## config.mk

```make
export PLATFORM = asap7
export DESIGN_NAME = cmos_gate_tester
export DESIGN_NICKNAME = d
export VERILOG_FILES = /design/src/rtl/cmos_gate_tester.sv
export SDC_FILE = /design/constraint.sdc
export NUM_CORES = 1
export LEC_CHECK = 0
export BUFFER_PORTS_ARGS = -buffer_cell BUFx2_ASAP7_75t_R
export CAP_MARGIN = 0
export CORE_ASPECT_RATIO = 1.25
export CORE_MARGIN = 1
export CORE_UTILIZATION = 51
export CORNER = BC
export DETAILED_ROUTE_END_ITERATION = 16
export PLACE_DENSITY_LB_ADDON = 0.25
export SYNTH_ARGS = -nofsm -noshare
export SYNTH_HDL_FRONTEND = slang
export SYNTH_SLANG_ARGS = --single-unit
```

## constraint.sdc

```tcl
# times in ps, capacitances in fF
create_clock -name clk -period 159 [get_ports clk]
set_input_delay 7.95 -clock clk [delete_from_list [all_inputs] [get_ports clk]]
set_output_delay 7.95 -clock clk [all_outputs]
set_load 1 [all_outputs]
```

## src/rtl/cmos_gate_tester.sv

```systemverilog
// Self-test driver/checker for four-input complex CMOS gate cells: walks all 16
// input vectors, samples the cell output after a settle delay and scores it against TRUTH_TABLE.
module cmos_gate_tester #(
    parameter logic [15:0] TRUTH_TABLE   = 16'h0155,
    parameter int unsigned SETTLE_CYCLES = 2
) (
    input  logic       clk,
    input  logic       rst,
    input  logic       start,
    output logic       drv_a,
    output logic       drv_b,
    output logic       drv_c,
    output logic       drv_d,
    input  logic       y_in,
    output logic       busy,
    output logic       done,
    output logic       pass,
    output logic [4:0] err_count,
    output logic [3:0] first_fail_vec,
    output logic       first_fail_valid
);

    typedef enum logic [2:0] {
        IDLE,
        APPLY,
        SETTLE,
        SAMPLE,
        DONE
    } state_t;

    // The down-counter is loaded with N-1 so SETTLE lasts exactly N cycles.
    localparam logic [3:0] SETTLE_LOAD =
        (SETTLE_CYCLES == 0) ? 4'd0 : 4'(SETTLE_CYCLES - 1);
    localparam logic       HAS_SETTLE  = (SETTLE_CYCLES != 0);

    state_t     state_q;
    state_t     state_d;
    logic [3:0] vec_q;
    logic [3:0] settle_cnt_q;
    logic       accept;
    logic       mismatch;

    // NOTE: assign every always_comb output a default first so no path infers a latch.
    always_comb begin
        state_d = state_q;
        case (state_q)
            IDLE, DONE: if (start)                state_d = APPLY;
            APPLY:      state_d = HAS_SETTLE ? SETTLE : SAMPLE;
            SETTLE:     if (settle_cnt_q == 4'd0) state_d = SAMPLE;
            SAMPLE:     state_d = (vec_q == 4'd15) ? DONE : APPLY;
            default:    state_d = IDLE;
        endcase
    end

    // NOTE: reset is synchronous here, so it lives inside the clocked branch rather than the sensitivity list.
    always_ff @(posedge clk) begin
        if (rst) begin
            state_q <= IDLE;
        end else begin
            state_q <= state_d;
        end
    end

    assign accept   = ((state_q == IDLE) || (state_q == DONE)) && start;
    // X/Z on the cell output must score as a failure, hence the case inequality.
    assign mismatch = (state_q == SAMPLE) && (y_in !== TRUTH_TABLE[vec_q]);

    always_ff @(posedge clk) begin
        if (rst) begin
            vec_q            <= 4'd0;
            settle_cnt_q     <= 4'd0;
            err_count        <= 5'd0;
            first_fail_vec   <= 4'd0;
            first_fail_valid <= 1'b0;
            done             <= 1'b0;
        end else begin
            if (accept) begin
                vec_q            <= 4'd0;
                err_count        <= 5'd0;
                first_fail_vec   <= 4'd0;
                first_fail_valid <= 1'b0;
                done             <= 1'b0;
            end

            if (state_q == APPLY) begin
                settle_cnt_q <= SETTLE_LOAD;
            end else if ((state_q == SETTLE) && (settle_cnt_q != 4'd0)) begin
                settle_cnt_q <= settle_cnt_q - 4'd1;
            end

            if (state_q == SAMPLE) begin
                if (mismatch) begin
                    if (err_count != 5'd16) begin
                        err_count <= err_count + 5'd1;
                    end
                    if (!first_fail_valid) begin
                        first_fail_vec   <= vec_q;
                        first_fail_valid <= 1'b1;
                    end
                end
                // The drives follow vec_q, so they only move on entry to the next APPLY.
                if (vec_q == 4'd15) begin
                    done <= 1'b1;
                end else begin
                    vec_q <= vec_q + 4'd1;
                end
            end
        end
    end

    assign {drv_a, drv_b, drv_c, drv_d} = vec_q;
    assign busy = (state_q == APPLY) || (state_q == SETTLE) || (state_q == SAMPLE);
    assign pass = done && (err_count == 5'd0);

endmodule

```

### Yosys cells after proc, flatten, opt, wreduce, memory -nomap -nowiden

Memories as Yosys holds them, arrays and structs flattened. A register that Yosys moved wholly into a read port is not among the register bits.
Cells that the tools add are included.

* muxes and demuxes: 26
* divide/modulo/power cells: 0
* $lt $le $gt $ge: 1
* $add $sub $neg: 3
* equal/unequal tests: 9
* reductions and logical operators: 15
* bitwise gates (word level): 0
* shifts and indexed selects: 0
* multiply operators: 0

Operators by type and width (count)
* $mux 4: 8
* $mux 5: 4
* $pmux 3 s4: 1
* $mux 1: 10
* $mux 3: 3
* $eq 3x2->1 const B: 2
* $add 5x1->5 const B: 1
* $logic_not 5->1: 1
* $lt 4x5->1 const B: 1
* $ne 5x5->1 const B: 1
* $add 4x1->4 const B: 1
* $eq 4x4->1 const B: 1
* $logic_and 1x1->1: 4
* $logic_not 4->1: 1
* $ne 2x2->1 const B: 2
* $reduce_bool 4->1: 1
* $reduce_or 2->1: 2
* $sub 4x1->4 const B: 1
* $eq 3x1->1 const B: 1
* $eq 3x3->1 const B: 1
* $logic_not 3->1: 1
* $logic_or 1x1->1: 3
* $reduce_and 2->1: 1
* $reduce_bool 2->1: 1
* $nex 1x1->1: 1

* latch bits: 0
* bits in registers: 22
* bits in writable memories: 0
* logic and storage cells: 63
* output and inout bits: 17
* bits of input ports: 4
* ROM bits: 16
* memories: 1

Memories
* (name not given): depth 16, width 1, read ports 1, clocked after memory_dff 1, write ports 0, line 66 `assign mismatch = (state_q == SAMPLE) && (y_in !== TRUTH_TABLE[vec_q]);`

### Logic depth before layout (Yosys ltp)

* word-level depth: 7
* mapped depth: 6
* gate-level depth less buffers: 4

### Least setup slack after synthesis

OpenSTA, ideal clock, no wires.

* path type: register to register
* start: register state_q[1]
* end: register err_count[4]
* path buffers: 1
* clock period less this slack: 159.6 ps
* data required time: 143.8 ps
* arrival: 144.4 ps
* library setup time: 15.2 ps
* cell stages (with the launch flop): 6
* setup slack: -0.6 ps
* cell sequence: DFFHQNx1 -> BUFx12f -> OR2x2 -> OR5x1 -> XNOR2x1 -> AND3x2

* longest elaborated chain between the ends: 7
* elaborated cells on any way between the ends: 10
* classes of those cells: 2 x eq/ne; 4 x mux; 4 x reduce/logical

Ends and longest elaborated chain
* start: declaration: line 36 `state_t state_q;`
* start signal: assignment: line 60 `state_q <= state_d;`
* $eq 3x3->1 or $logic_not 3->1 (tied branches): line 64 `assign accept = ((state_q == IDLE) || (state_q == DONE)) && start;`
* $logic_or 1x1->1: line 64
* $logic_and 1x1->1: line 64
* $mux 5: line 77 `if (accept) begin`
* $mux 5: line 93 `if (err_count != 5'd16) begin`
* $mux 5: line 92 `if (mismatch) begin`
* $mux 5 *: line 91 `if (state_q == SAMPLE) begin`
* end signal: assignment: line 94 `err_count <= err_count + 5'd1;`
* end: declaration: line 18 `output logic [4:0] err_count,`

Every way passes the cells marked *; elsewhere a longest branch is shown, timed or not.
A chain may end at the register's enable or synchronous reset.

### Final worst setup path

* start: register state_q[0]
* end: register err_count[4]

The elaborated chain is that of the path after synthesis.

==> results by group <==
Status
  – Status: finished, final reports clean

Job
  – Max cap viols: 0

Routing
  – Vias per cell: 5.90
  – Routed Antenna Nets: 0
  – WL per Instance: 1.49 µm
  – Drt drc: 0
  – DR WL M4: 20 µm
  – Vias: 1409
  – DR pass1 iterations: 3
  – Initial drt markers: 30
  – Wire length on M3: 189 µm
  – Final wirelength: 356 µm
  – M2 WL: 135 µm

STA
  – Slew headroom: 83.0%
  – Tcrit/Tclk final: 98.4%
  – Min cycle time layout: 156 ps
  – Sum of negative setup slack: 0 ps
  – FMAX: 6.39 GHz
  – Fin Clk Skew: 3.07 ps
  – Setup violators final: 0
  – Max-slew violation count: 0
  – Worst slew pin tran: 54.5 ps
  – Final hold vios: 0

Synthesis
  – Ranking of synthesized cells by area: DFFHQNx1, OA21x2, INVx1
  – Prevailing post-synth register cell: DFFHQNx1
  – Synth Warn #: 1
  – Mean post-synth cell area: 0.127 µm²
  – Synthesized instance count: 152
  – Fraction of registers with async set/reset: 0%
  – Post-synth top area cell: DFFHQNx1
  – Seq/Total Area, Yosys: 34.8%
  – Synth cell types: 33
  – Mapped Nets: 156
  – Synth cell count leaders: INVx1, DFFHQNx1, OA21x2
  – Synth Cell Area: 19.3 µm²
  – Synth Register Bits: 23
  – Post-synth top area share: 34.8%
  – Cell with the most instances after synthesis: INVx1

Critical path
  – Critical Path Source Type: register
  – CP arrival: 185 ps
  – R2R Path End: err_count[4]
  – Flop2flop setup slack: 3 ps
  – Depth of the most critical reg-to-reg path: 5
  – WP data required: 188 ps
  – CP Capture Type: register
  – Setup Crit Path Kind: reg2reg
  – CP Launch Point: state_q[0]
  – Reg2reg start: state_q[0]
  – Worst Setup EP: err_count[4]
  – CP max FO: 9

Finish
  – Diode count: 0
  – Nets: 194
  – Fin util: 63.9%
  – Multi-input logic area: 10.4 µm²
  – Fillers: 218
  – Register area: 6.71 µm²
  – Area grow syn2layout: 22.1%
  – Share of cells above drive strength 1: 43.4%

Clocking
  – Clock Latency Late Sink: 36 ps
  – Clock Sinks: 23
  – TritonCTS clock tree: built
  – Htree depth: 1
  – CTS root buf: BUFx2
  – CTS Buf Count: 3
  – Clk pin slew, worst setup/hold paths: 29 ps
  – Maximum root-to-sink buffer count: 2

Place
  – DP HPWL: 275 µm
  – RePlAce Congestion: 0.506
  – Port bufs: 20

Die
  – Ports: 21
  – Core area: 36.8 µm²
  – Starting density of the core: 52.3%
  – Chip Width: 7.50 µm
  – Row Count: 25
  – Die Y: 8.87 µm
  – Die area: 66.5 µm²

GRT
  – First-pass GRT wire length: 604 µm
  – Gr ovfl total: 0
  – GRT Resource Usage Total: 6.83%
  – Vias in the first global route: 1394
  – Largest net degree at the start of global routing: 13

Pwr
  – Static Leak: 16.3 nW
  – Max VDD drop: 7.35 mV
  – PwrDens: 19400 nW/µm²

Hold path
  – HP Class: in2reg
[repair_timing]
item                                   in CTS  in global routing
hold buffers                                2                  0
resized for setup                           0                  1
endpoints found under the hold margin       8                  0
cloned                                      0                  0
setup buffers                               2                  3
setup endpoints to repair                   1                  3
[state kept, by name (all words and copies together), names as in the netlist, named ones only]
| register | cells |
|---|---|
| err_count | 5 |
| first_fail_vec | 4 |
| settle_cnt_q | 4 |
| first_fail_valid | 1 |
| vec_q | 4 |
| state_q | 3 |
| done | 1 |
[report_power, final]
part | total [mW] | internal [mW] | switching (mW)
logic | 0.121 | 0.0624 | 0.0584
clock network | 0.102 | 0.0338 | 0.0683
registers | 0.232 | 0.227 | 0.00520
total | 0.455 | 0.323 | 0.132
[routing by layer]
layer	up-vias	track usage (%)	share of wire (%)
M7	-	0	0
M5	0	2.23	3.1
M1	588	-	-
M6	0	0	0
M4	14	1.52	5.6
M3	58	14.3	53
M2	749	14.9	38
[through the flow]
stage / std cells / hold WS, ps / instance area (µm²) / power (mW) / setup slack (ps)
after floorplan: 152 / 21.4 / 19.3 / 0.340 / 1.01
after global placement: 231 / 37.3 / 22.8 / 0.355 / 2.12
after detailed placement: 231 / 38.1 / 22.8 / 0.355 / 1.31
after CTS: 238 / 7.66 / 23.4 / 0.451 / 0.898
after global routing: 239 / 7.90 / 23.5 / 0.466 / -0.827
final: 239 / 8.27 / 23.5 / 0.455 / 2.53
[placed cells by master, fill, tap and decap left out, types with 2 or more instances in the layout]
master    count
OR4x1         2
INVx1        24
AO21x1        5
AND2x2        7
AOI21x1       6
BUFx2        26
NAND3x1       2
DFFHQNx1     23
OA21x2       13
XOR2x2        2
OA211x2       3
BUFx6f        3
OA31x2        2
AND3x1        8
NOR2x1        5
AND3x2        2
AO32x1        2
BUFx3        18
OR3x1         9
AND4x1        6
NAND2x1       8
[cell type report]
class                      instances  share of cell area, %
multi-input combinational         95                   44.2
sequential                        23                   28.5
timing repair buffer              43                   15.4
tap                               50                   6.20
inverter                          24                   4.46
clock buffer                       4                   1.24
[how the worst min path moves through the flow]
stage	slack, ps	depth (start not counted)	end	startpoint
floorplan	21	3	vec_q[3]	rst
global placement	37	3	first_fail_vec[1]	rst
detailed placement	38	3	first_fail_vec[3]	rst
CTS	8	4	first_fail_vec[3]	rst
global route	8	4	first_fail_vec[0]	rst
finish	8	4	first_fail_vec[3]	rst
[critical path, cell delays in order, from the launching register on]
cell and delay, ps:
DFFHQNx1 41, BUFx6f 18, OR2x6 21, OR5x1 36, XNOR2x1 10, AND3x2 21
[kinds of logic after synthesis]
kind of cell | count (synthesis) | share of synthesized area, %
flops | 23 | 34.8
compound gates | 36 | 22.3
buf+inv | 34 | 12.0
xor+xnor | 4 | 3.41
simple gates | 55 | 27.5
No activity file was read; power rests on OpenSTA's default activity.
